--- src/rtl/multu_pkg.sv ---
// Shared constants for the unsigned multiply unit and the ALU control stage.
//   DEFAULT_WIDTH : default operand width
//   OP_*          : MULTUOperation encodings recognised by the multiply unit
//   state_t       : multiply unit FSM states
package multu_pkg;

    localparam int unsigned DEFAULT_WIDTH = 32;
    localparam int unsigned OP_W          = 6;

    localparam logic [OP_W-1:0] OP_MULTU = 6'b011001;
    localparam logic [OP_W-1:0] OP_MFHI  = 6'b010000;
    localparam logic [OP_W-1:0] OP_MFLO  = 6'b010010;

    typedef enum logic [1:0] {
        ST_IDLE = 2'd0,
        ST_RUN  = 2'd1,
        ST_DONE = 2'd2
    } state_t;

endpackage

--- src/rtl/multu_unit.sv ---
// Iterative unsigned multiplier with HI/LO registers (one shift-add step per cycle).
// Ports:
//   Clk, Reset_n     : clock, asynchronous active-low reset
//   MULTUOperation   : opcode (MULTU starts, MFHI/MFLO read, others ignored)
//   A, B             : multiplicand, multiplier
//   Result           : registered MFHI/MFLO read data
//   Hi, Lo           : upper/lower halves of the last completed product
//   Busy             : multiply in progress
//   Done             : one-cycle pulse after HI/LO are written
//   Stall            : combinational pipeline hold for unit opcodes issued while busy
module multu_unit
    import multu_pkg::*;
#(
    parameter int unsigned WIDTH = DEFAULT_WIDTH
) (
    input  logic             Clk,
    input  logic             Reset_n,
    input  logic [OP_W-1:0]  MULTUOperation,
    input  logic [WIDTH-1:0] A,
    input  logic [WIDTH-1:0] B,
    output logic [WIDTH-1:0] Result,
    output logic [WIDTH-1:0] Hi,
    output logic [WIDTH-1:0] Lo,
    output logic             Busy,
    output logic             Done,
    output logic             Stall
);

    localparam int unsigned CNT_W = $clog2(WIDTH) + 1;
    localparam int unsigned ACC_W = 2 * WIDTH;

    state_t             state,  state_nxt;
    logic [WIDTH-1:0]   mcand,  mcand_nxt;
    logic [WIDTH-1:0]   mplier, mplier_nxt;
    logic [ACC_W-1:0]   acc,    acc_nxt;
    logic [CNT_W-1:0]   cnt,    cnt_nxt;
    logic [WIDTH-1:0]   hi_q,   hi_nxt;
    logic [WIDTH-1:0]   lo_q,   lo_nxt;
    logic [WIDTH-1:0]   res_q,  res_nxt;

    logic               is_multu, is_mfhi, is_mflo;
    logic [WIDTH:0]     sum;
    logic [ACC_W-1:0]   acc_step;
    logic               unused_acc_lsb;

    // Opcode decode
    assign is_multu = (MULTUOperation == OP_MULTU);
    assign is_mfhi  = (MULTUOperation == OP_MFHI);
    assign is_mflo  = (MULTUOperation == OP_MFLO);

    assign Busy   = (state == ST_RUN);
    assign Done   = (state == ST_DONE);
    assign Stall  = (state == ST_RUN) && (is_multu || is_mfhi || is_mflo);
    assign Hi     = hi_q;
    assign Lo     = lo_q;
    assign Result = res_q;

    // The accumulator LSB is shifted out on every step and never read
    assign unused_acc_lsb = acc[0];

    // One shift-add step: carry out of the upper-half add becomes the new MSB
    always_comb begin
        sum      = {1'b0, acc[ACC_W-1:WIDTH]} + (mplier[0] ? {1'b0, mcand} : '0);
        acc_step = {sum, acc[WIDTH-1:1]};
    end

    // Next-state and datapath update
    always_comb begin
        state_nxt  = state;
        mcand_nxt  = mcand;
        mplier_nxt = mplier;
        acc_nxt    = acc;
        cnt_nxt    = cnt;
        hi_nxt     = hi_q;
        lo_nxt     = lo_q;
        res_nxt    = res_q;

        case (state)
            ST_IDLE, ST_DONE: begin
                state_nxt = ST_IDLE;
                if (is_multu) begin
                    mcand_nxt  = A;
                    mplier_nxt = B;
                    acc_nxt    = '0;
                    cnt_nxt    = '0;
                    state_nxt  = ST_RUN;
                end else if (is_mfhi) begin
                    res_nxt = hi_q;
                end else if (is_mflo) begin
                    res_nxt = lo_q;
                end
            end
            ST_RUN: begin
                acc_nxt    = acc_step;
                mplier_nxt = {1'b0, mplier[WIDTH-1:1]};
                cnt_nxt    = cnt + CNT_W'(1);
                // Last step: commit the finished product straight from the step result
                if (cnt == CNT_W'(WIDTH - 1)) begin
                    hi_nxt    = acc_step[ACC_W-1:WIDTH];
                    lo_nxt    = acc_step[WIDTH-1:0];
                    state_nxt = ST_DONE;
                end
            end
            default: begin
                state_nxt = ST_IDLE;
            end
        endcase
    end

    // State and datapath registers
    always_ff @(posedge Clk or negedge Reset_n) begin
        if (!Reset_n) begin
            state  <= ST_IDLE;
            mcand  <= '0;
            mplier <= '0;
            acc    <= '0;
            cnt    <= '0;
            hi_q   <= '0;
            lo_q   <= '0;
            res_q  <= '0;
        end else begin
            state  <= state_nxt;
            mcand  <= mcand_nxt;
            mplier <= mplier_nxt;
            acc    <= acc_nxt;
            cnt    <= cnt_nxt;
            hi_q   <= hi_nxt;
            lo_q   <= lo_nxt;
            res_q  <= res_nxt;
        end
    end

endmodule

--- config.mk ---
export PLATFORM = asap7
export DESIGN_NAME = multu_unit
export DESIGN_NICKNAME = d
export VERILOG_FILES = /design/src/rtl/multu_pkg.sv /design/src/rtl/multu_unit.sv
export SDC_FILE = /design/constraint.sdc
export NUM_CORES = 1
export LEC_CHECK = 0
export BUFFER_PORTS_ARGS = -buffer_cell BUFx2_ASAP7_75t_R
export CAP_MARGIN = 10
export CELL_PAD_IN_SITES_DETAIL_PLACEMENT = 2
export CELL_PAD_IN_SITES_GLOBAL_PLACEMENT = 2
export CORE_ASPECT_RATIO = 2
export CORE_MARGIN = 1
export CORE_UTILIZATION = 41
export CORNER = TC
export CTS_BUF_LIST = BUFx8_ASAP7_75t_R
export CTS_CLUSTER_DIAMETER = 15
export CTS_CLUSTER_SIZE = 28
export DETAILED_ROUTE_END_ITERATION = 10
export GPL_TIMING_DRIVEN = 0
export PLACE_DENSITY = 0.81
export SLEW_MARGIN = 30
export SYNTH_ARGS = -nofsm -noshare
export SYNTH_HDL_FRONTEND = slang
export SYNTH_SLANG_ARGS = --single-unit
--- constraint.sdc ---
# times in ps, capacitances in fF
create_clock -name Clk -period 720 [get_ports Clk]
set_clock_uncertainty 15 [all_clocks]
set_input_delay 36 -clock Clk [delete_from_list [all_inputs] [get_ports Clk]]
set_output_delay 36 -clock Clk [all_outputs]
set_load 5 [all_outputs]
### Yosys cells after proc, flatten, opt, wreduce, memory -nomap -nowiden

Index checks and enable logic that the tools add are counted.

* add/sub/neg operators: 2
* equality and inequality tests: 8
* multiplexer cells: 12
* bitwise gates (word level): 1
* reduce and logical (&&, ||, !) cells: 11

Operators by type and width (count)
* 2-to-1 mux 32 bit: 4
* case mux 64 bit (2 select lines): 1
* 2-to-1 mux 64 bit: 1
* case mux 32 bit (2 select lines): 1
* adder 32 x 32 -> 33 bit: 1
* equality test 6 x 5 -> 1 bit, second input constant: 4
* case mux 6 bit (2 select lines): 1
* adder 6 x 1 -> 6 bit, second input constant: 1
* 2-to-1 mux 6 bit: 1
* AND reduction 2 bit: 3
* case mux 2 bit (2 select lines): 1
* nonzero test 2 bit: 2
* AND reduction 3 bit: 1
* equality test 2 x 1 -> 1 bit, second input constant: 1
* equality test 2 bit, second input constant: 1
* logical NOT 2 bit: 1
* logical OR 1 bit: 2
* 2-to-1 mux 2 bit: 1
* != test 2 x 1 -> 1 bit, second input constant: 1
* != test 2 bit, second input constant: 1
* OR reduction 2 bit: 1
* logical AND 1 bit: 1
* 2-to-1 mux 1 bit: 1
* NOT 1 bit: 1

* bits in registers: 232
* bits of input ports: 72
* output and inout bits: 99
* logic and storage cells: 42

### Depth between registers and ports, before layout

Gate-level depths: netlist of the first run.

* depth in word-level cells: 4
* depth in mapped cells: 15
* depth with buffers taken out: 10

### Worst setup path after synthesis of the first run

No wires, ideal clock.

* path type: flip-flop to flip-flop
* start: register mplier[0]
* end: register acc[61]
* setup time: 21.8 ps
* arrival time: 494.5 ps
* required time: 683.2 ps
* slack: 188.7 ps
* cell stages (with the launch flop): 16
* path buffers: 5
* clock period less this slack: 531.3 ps
* cell sequence: DFFASRHQNx1 > BUFx6f > BUFx12f > BUFx12f > BUFx4f > BUFx3 > OR3x1 > FAx1 > OA211x2 > OR3x1 > AO21x1 > AND4x1 > AO221x1 > AO221x1 > XOR2x1 > AO32x1

* word-level cells in the longest chain between the ends: 3

RTL lines
* start: declaration: line multu_unit.sv:34 `logic [WIDTH-1:0] mplier, mplier_nxt;`
* start signal: assignment: line multu_unit.sv:124 `mplier <= mplier_nxt;`
* 2-to-1 mux 32 bit: line multu_unit.sv:63 `sum = {1'b0, acc[ACC_W-1:WIDTH]} + (mplier[0] ? {1'b0, mcand} : '0);`
* adder 32 x 32 -> 33 bit: line multu_unit.sv:63
* case mux 64 bit (2 select lines): line multu_unit.sv:78 `case (state)`
* end signal: assignment: line multu_unit.sv:125 `acc <= acc_nxt;`
* end: declaration: line multu_unit.sv:35 `logic [ACC_W-1:0] acc, acc_nxt;`

No other way between the ends.
A chain may end at the register's enable or synchronous reset.

### Worst setup path in the final report of the first run

Same ends and word-level chain as after synthesis.

==> results of run 1 <==
==> cells in the mapped netlist, drive strengths merged <==
cell	number
INV	161
DFFASRHQN	231
TIEHI	1
MAJ	11
OR4	1
NOR3	1
OAI21	58
AND2	86
AO221	39
OA211	14
OA31	1
AO32	33
OA21	75
XOR2	29
XNOR2	49
AO22	1
AO21	157
NAND2	74
AOI21	11
AOI211	6
OR3	54
AO31	3
OAI22	14
OA22	3
NOR2	136
OR2	20
FA	1
BUF	104
AND4	5
AO211	3
AND3	16
AND5	1
==> metrics by stage <==
step	worst slack [ps]	power [W]	util, %	cell area (um2)	cells
final	91.31	0.001671	51.65	246.4	2247
after global routing	70.46	0.001727	51.65	246.4	2247
after CTS	96.46	0.001659	51.64	246.3	2246
after detailed placement	93.47	0.001430	47.98	228.9	2030
after global placement	97.34	0.001413	47.69	227.5	2027
after floorplan	188.7	0.001281	-	208.4	1629
==> layer usage <==
metal / part of all wire (%) / wire length, um / GRT usage (%)
M2: 32 / 1830 / 22.34
M3: 60 / 3383 / 29.47
M4: 5.8 / 329 / 1.586
M5: 2.5 / 141 / 2.271
M6: 0 / 0 / 0
M7: 0 / 0 / 0
==> power by group through the flow <==
| stage | Combinational (W) | Sequential [W] | Clock, W |
|---|---|---|---|
| after detailed placement | 0.000895 | 0.000536 | 0 |
| after global routing | 0.000994 | 0.000535 | 0.000198 |
| after global placement | 0.000879 | 0.000535 | 0 |
| after CTS | 0.000944 | 0.000526 | 0.000188 |
| final | 0.000957 | 0.000528 | 0.000185 |
| after floorplan | 0.000760 | 0.000521 | 0 |
==> layout make-up <==
cell class / count / area share, %
buffer: 104 / 3.414
clock inverter: 1 / 0.1775
clock buffer: 13 / 0.9231
sequential: 231 / 35.54
multi-input combinational: 902 / 38.68
timing repair buffer: 376 / 11.61
tap: 228 / 2.698
inverter: 161 / 2.858
tie: 231 / 4.101
==> worst max-delay path by stage <==
stage,slack [ps],start,end
global placement,97,mplier[0],acc[61]
CTS,96,mplier[0],acc[61]
finish,91,mplier[0],acc[61]
global route,70,mplier[0],acc[61]
detailed placement,93,mplier[0],acc[61]
floorplan,189,mplier[0],acc[61]
==> state kept, by name (all words and copies together) (netlist names) <==
name	count
Result	32
cnt	6
Hi	32
mplier	32
acc	63
mcand	32
state	2
Lo	32
==> cells by family (layout without fill, tap and decap cells) <==
group	count (synthesis)	in the layout	share of synthesized area, %
AOI/OAI and AO/OA	418	418	23.13
and+or+nand+nor	394	394	17.68
buffers and inverters	265	655	7.791
DFF	231	231	44.14
xor gates and xnor gates	78	78	6.409
adders and majority gates	12	12	0.8305
other	1	231	0.02205
==> critical path: stages, from the launching register on <==
cell and delay, ps:
DFFASRHQNx1 65, BUFx6f 29, BUFx12f 24, BUFx12f 26, BUFx4f 33, BUFx3 37
OR3x1 44, FAx1 50, OA211x2 42, OR3x1 27, AO21x1 26, AND4x1 45
AO221x1 44, AO221x1 35, XOR2x1 27, AO32x1 27
==> flow_metrics.tcl, run 1 <==
set metrics [dict create \
    syn_avg_cell_area_um2 0.1418 \
    worst-r2r-cell-count 15 \
    cts_tree "built" \
    synth.area.top_cells "DFFASRHQNx1 44%, AO21x1 6.9%, NOR2x1 5.7%" \
    drive_gt1_share_pct 38.68 \
    grt_max_degree 73 \
    ys_seq_area_share_pct 44.14 \
    cts_buffer_depth 3 \
    r2r-end "acc[61]" \
    overflow 0 \
    p_sw_w 0.0007169 \
    cp-start-kind "flop" \
    die_area_um2 581.1 \
    first_iter_violations 304 \
    synth_top_area_share_pct 44.14 \
    hold_end "mcand[23]" \
    routed_wl_um 5684 \
    ff2ff_setup_slack_ps 91 \
    via_per_inst 6.733 \
    synth_top_cell_by_area "DFFASRHQNx1" \
    initial_core_util_pct 41.59 \
    post-route-period-util_pct 87.32 \
    outcome "completed" \
    clkLatencyLatePin_ps 84 \
    worstMarginPinSlew_ps 143.6 \
    post_cts_resized 0 \
    groute.usage.overall_pct 11.72 \
    hold_path.class "primary input to flop" \
    nets 2092 \
    grt_pass1_vias 15372 \
    portBuffers 170 \
    internal_power_w 0.0009536 \
    place_congestion 0.6018 \
    drv_slew 0 \
    critPathKind "flop to flop" \
    most-common-layout-cells "465 x BUFx2, 231 x DFFASRHQNx1, 231 x TIEHIx1, 161 x INVx1, 157 x AO21x1" \
    setup_tns_ps 0 \
    max_freq_ghz 1.591 \
    ys_ff_latch 231 \
    cts_sinks 231 \
    rsz0062_at_grt "no" \
    drc 0 \
    p_leak_nw 182.6 \
    grt_pass1_wl_um 8607 \
    routedWlPerCell_um 2.530 \
    core.rowCount 114 \
    multi_input_area_um2 95.31 \
    cts_setup_buffers 0 \
    syn_inst 1399 \
    combPwrFrac_pct 57.3 \
    power.share.clock_pct 11.1 \
    cts_made_buffers 12 \
    relSlewSlack_pct 55.12 \
    end_kind "flop" \
    hold_viol 0 \
    hp-start "A[23]" \
    hold_depth 5 \
    die_w_um 17.55 \
    register_area_um2 87.57 \
    area_delta_synth_final_pct 24.21 \
    final_common_cell "BUFx2" \
    seqPwrFrac_pct 31.6 \
    first_pass_iters 4 \
    worstPathMaxFanout 10 \
    die_h_um 33.11 \
    setup_viol 0 \
    ios 171 \
    fillerInstances 3320 \
    core-area_um2 477.0 \
    yosysWarnings 1 \
    period_needed_ps 628.7 \
    dp_hpwl_um 4156 \
    peakVddDrop_uv 2432 \
    diodes 0 \
    clk_pin_slew_ps 33 \
    arrival_ps 682 \
    cts_hold_buf 202 \
    route.vias.total 15129 \
    r2r_start "mplier[0]" \
    root_buffer "BUFx8" \
    swShare_pct 42.91 \
    synth_area_um2 198.4 \
    ant_nets 0 \
    fin_hold_ws_ps 2.650 \
    power.density_mw_per_mm2 6780 \
    maxCapViolations 0 \
    cts_max_level 1 \
    synthDistinctLibCells 39 \
    required_ps 773 \
]
Power figures use the tool's default switching activity.
==> inputs of run 2 (changes only) <==
--- a/config.mk
+++ b/config.mk
@@ -7,18 +7,19 @@
 export LEC_CHECK = 0
 export BUFFER_PORTS_ARGS = -buffer_cell BUFx2_ASAP7_75t_R
 export CAP_MARGIN = 10
-export CELL_PAD_IN_SITES_DETAIL_PLACEMENT = 2
-export CELL_PAD_IN_SITES_GLOBAL_PLACEMENT = 2
+export CELL_PAD_IN_SITES_DETAIL_PLACEMENT = 1
+export CELL_PAD_IN_SITES_GLOBAL_PLACEMENT = 1
 export CORE_ASPECT_RATIO = 2
 export CORE_MARGIN = 1
-export CORE_UTILIZATION = 41
+export CORE_UTILIZATION = 49
 export CORNER = TC
 export CTS_BUF_LIST = BUFx8_ASAP7_75t_R
 export CTS_CLUSTER_DIAMETER = 15
 export CTS_CLUSTER_SIZE = 28
 export DETAILED_ROUTE_END_ITERATION = 10
 export GPL_TIMING_DRIVEN = 0
-export PLACE_DENSITY = 0.81
+export PLACE_DENSITY = 0.82
+export REMOVE_ABC_BUFFERS = 1
 export SLEW_MARGIN = 30
 export SYNTH_ARGS = -nofsm -noshare
 export SYNTH_HDL_FRONTEND = slang
==> run 2 against run 1 <==
Effect of this change:
- sequential power grew 9.7%
- core utilization grew 9.8 points
- global-route usage shrank 0.22 points
- critical path depth is the same
- cell area is essentially flat
- count of clock-buffer cells in the layout is the same
- hold slack gained 1.5 ps
==> flow_metrics.tcl, run 2 (synthesis gave the netlist of run 1 again) <==
set metrics [dict create \
    required_ps 770 \
    worstPathMaxFanout 9 \
    max_freq_ghz 1.647 \
    worst-r2r-cell-count 15 \
    internal_power_w 0.0009524 \
    root_buffer "BUFx8" \
    cp_common_cell "BUFx6f" \
    crit_chain "BUFx6f -> BUFx6f -> BUFx6f -> BUFx6f -> BUFx6f -> OR2x2 -> FAx1 -> OA211x2 -> OR3x1 -> AO21x1 -> AND4x1 -> AO221x1 -> AO221x1 -> XOR2x1 -> AO32x1" \
    fin_hold_ws_ps 4.127 \
    outcome "completed" \
    cts_max_level 1 \
    groute.usage.overall_pct 11.50 \
    arrival_ps 657 \
    dp_hpwl_um 3292 \
    period_needed_ps 607.1 \
    cts_sinks 231 \
    grt_pass1_vias 14378 \
    ff2ff_setup_slack_ps 113 \
    drv_slew 0 \
    cts_made_buffers 12 \
    core-area_um2 401.1 \
    initial_core_util_pct 49.46 \
    combPwrFrac_pct 53.7 \
    drc 0 \
    clk_pin_slew_ps 31 \
    cts_tree "built" \
    grt_pass1_wl_um 7497 \
    post-route-period-util_pct 84.32 \
    clkLatencyLatePin_ps 83 \
    place_congestion 0.5785 \
    die_h_um 30.45 \
    power.share.clock_pct 11.2 \
    end_kind "flop" \
    first_iter_violations 381 \
    die_w_um 16.23 \
    seqPwrFrac_pct 35.1 \
    first_pass_iters 4 \
    p_leak_nw 190.0 \
    routedWlPerCell_um 2.202 \
    cp-startpoint "mplier[0]" \
    peakVddDrop_uv 1874 \
    crit_slowest_cell "DFFASRHQNx1" \
    overflow 0 \
    via_per_inst 6.885 \
    dpl_cell_area_um2 228.1 \
    max_stage_delay_ps 92 \
    area_delta_synth_final_pct 24.29 \
    most-common-layout-cells "371 x BUFx2, 231 x DFFASRHQNx1, 231 x TIEHIx1, 159 x INVx1, 157 x AO21x1" \
    route.vias.total 15016 \
    critPathKind "flop to flop" \
    hold_path.class "primary input to flop" \
    drive_gt1_share_pct 37.29 \
    largest_register "acc" \
    r2r-end "acc[61]" \
    grt_max_degree 72 \
    cp-start-kind "flop" \
    diodes 0 \
    power.density_mw_per_mm2 6685 \
    hold_viol 0 \
    rsz0062_at_grt "no" \
    design_area_um2 246.6 \
    portBuffers 170 \
    maxCapViolations 0 \
    r2r_start "mplier[0]" \
    swShare_pct 42.21 \
    die_area_um2 494.2 \
    setup_viol 0 \
    core.rowCount 105 \
    ios 171 \
    routed_wl_um 4803 \
    worstMarginPinSlew_ps 182.7 \
    endpoint "acc[61]" \
    largest_reg_flops 63 \
    relSlewSlack_pct 42.91 \
    cts_buffer_depth 3 \
    nets 2044 \
    ant_nets 0 \
    p_sw_w 0.0006957 \
    final_common_cell "BUFx2" \
    post-route-util_pct 61.47 \
    post_cts_resized 0 \
]
[run 2: cell count changes in the layout (fill, tap and decap cells not counted)]
cell,change
BUFx12f,+1
BUFx16f,+2
BUFx2,-94
BUFx3,-5
BUFx4f,-1
BUFx6f,+49
INVx1,-2
INVx2,+1
INVx3,+1
[run 2: worst min-delay path by stage]
stage,startpoint,to,slack [ps],cells past startpoint
floorplan,Reset_n,Hi[0],-0.2,0
global placement,A[21],mcand[21],46,2
detailed placement,Reset_n,Result[5],33,1
CTS,A[11],mcand[11],0.3,5
global route,A[15],mcand[15],0.2,5
finish,A[11],mcand[11],4,5
[run 2: power by group through the flow]
stage / Combinational (W) / Sequential (W) / Clock (W)
final: 0.000885 / 0.000579 / 0.000184
after global routing: 0.000920 / 0.000587 / 0.000196
after CTS: 0.000867 / 0.000576 / 0.000186
after detailed placement: 0.000818 / 0.000586 / 0
after global placement: 0.000763 / 0.000604 / 0
after floorplan: 0.000663 / 0.000585 / 0
[run 2: repair_timing]
item	4_1_cts	5_1_grt
setup buffers	0	0
hold buffers	201	1
hold endpoints to repair	172	6
[run 2: layout make-up]
| type | count | area (um2) |
|---|---|---|
| Fill cell | 2995 | 154.5 |
| Multi-Input combinational cell | 902 | 95.31 |
| Sequential cell | 231 | 87.57 |
| Timing Repair Buffer | 432 | 37.66 |
| Tie cell | 231 | 10.10 |
| Inverter | 161 | 7.086 |
| Tap cell | 210 | 6.124 |
| Clock buffer | 13 | 2.274 |
| Clock inverter | 1 | 0.4374 |
[run 2: critical path, delay by kind of cell, from the launching register on]
family	cells	cell delay [ps]
AO/OA/AOI/OAI	5	169
flip-flops	1	92
AND/OR/NAND/NOR	3	96
buffers and inverters	5	134
XOR/XNOR	1	29
adder cells (fa/ha/maj)	1	41
[run 2: through the flow]
stage | cells | power (W) | TNS (ps) | worst slack (ps)
finish | 2181 | 0.001648 | 0 | 112.9
floorplan | 1525 | 0.001248 | -41328 | -418.6
detailed placement | 1961 | 0.001403 | 0 | 40.68
CTS | 2176 | 0.001629 | 0 | 111.3
global route | 2181 | 0.001703 | 0 | 103.0
global placement | 1905 | 0.001368 | -92887 | -728.9
[run 2: per-layer routing]
layer  vias up  track usage (%)  wire length (um)
M6           0                0                 0
M2        8579            26.00              1719
M7           -                0                 0
M4          90            1.694               386
M3         825            25.72              2580
M5           0            2.202               117
M1        5522                -                 -
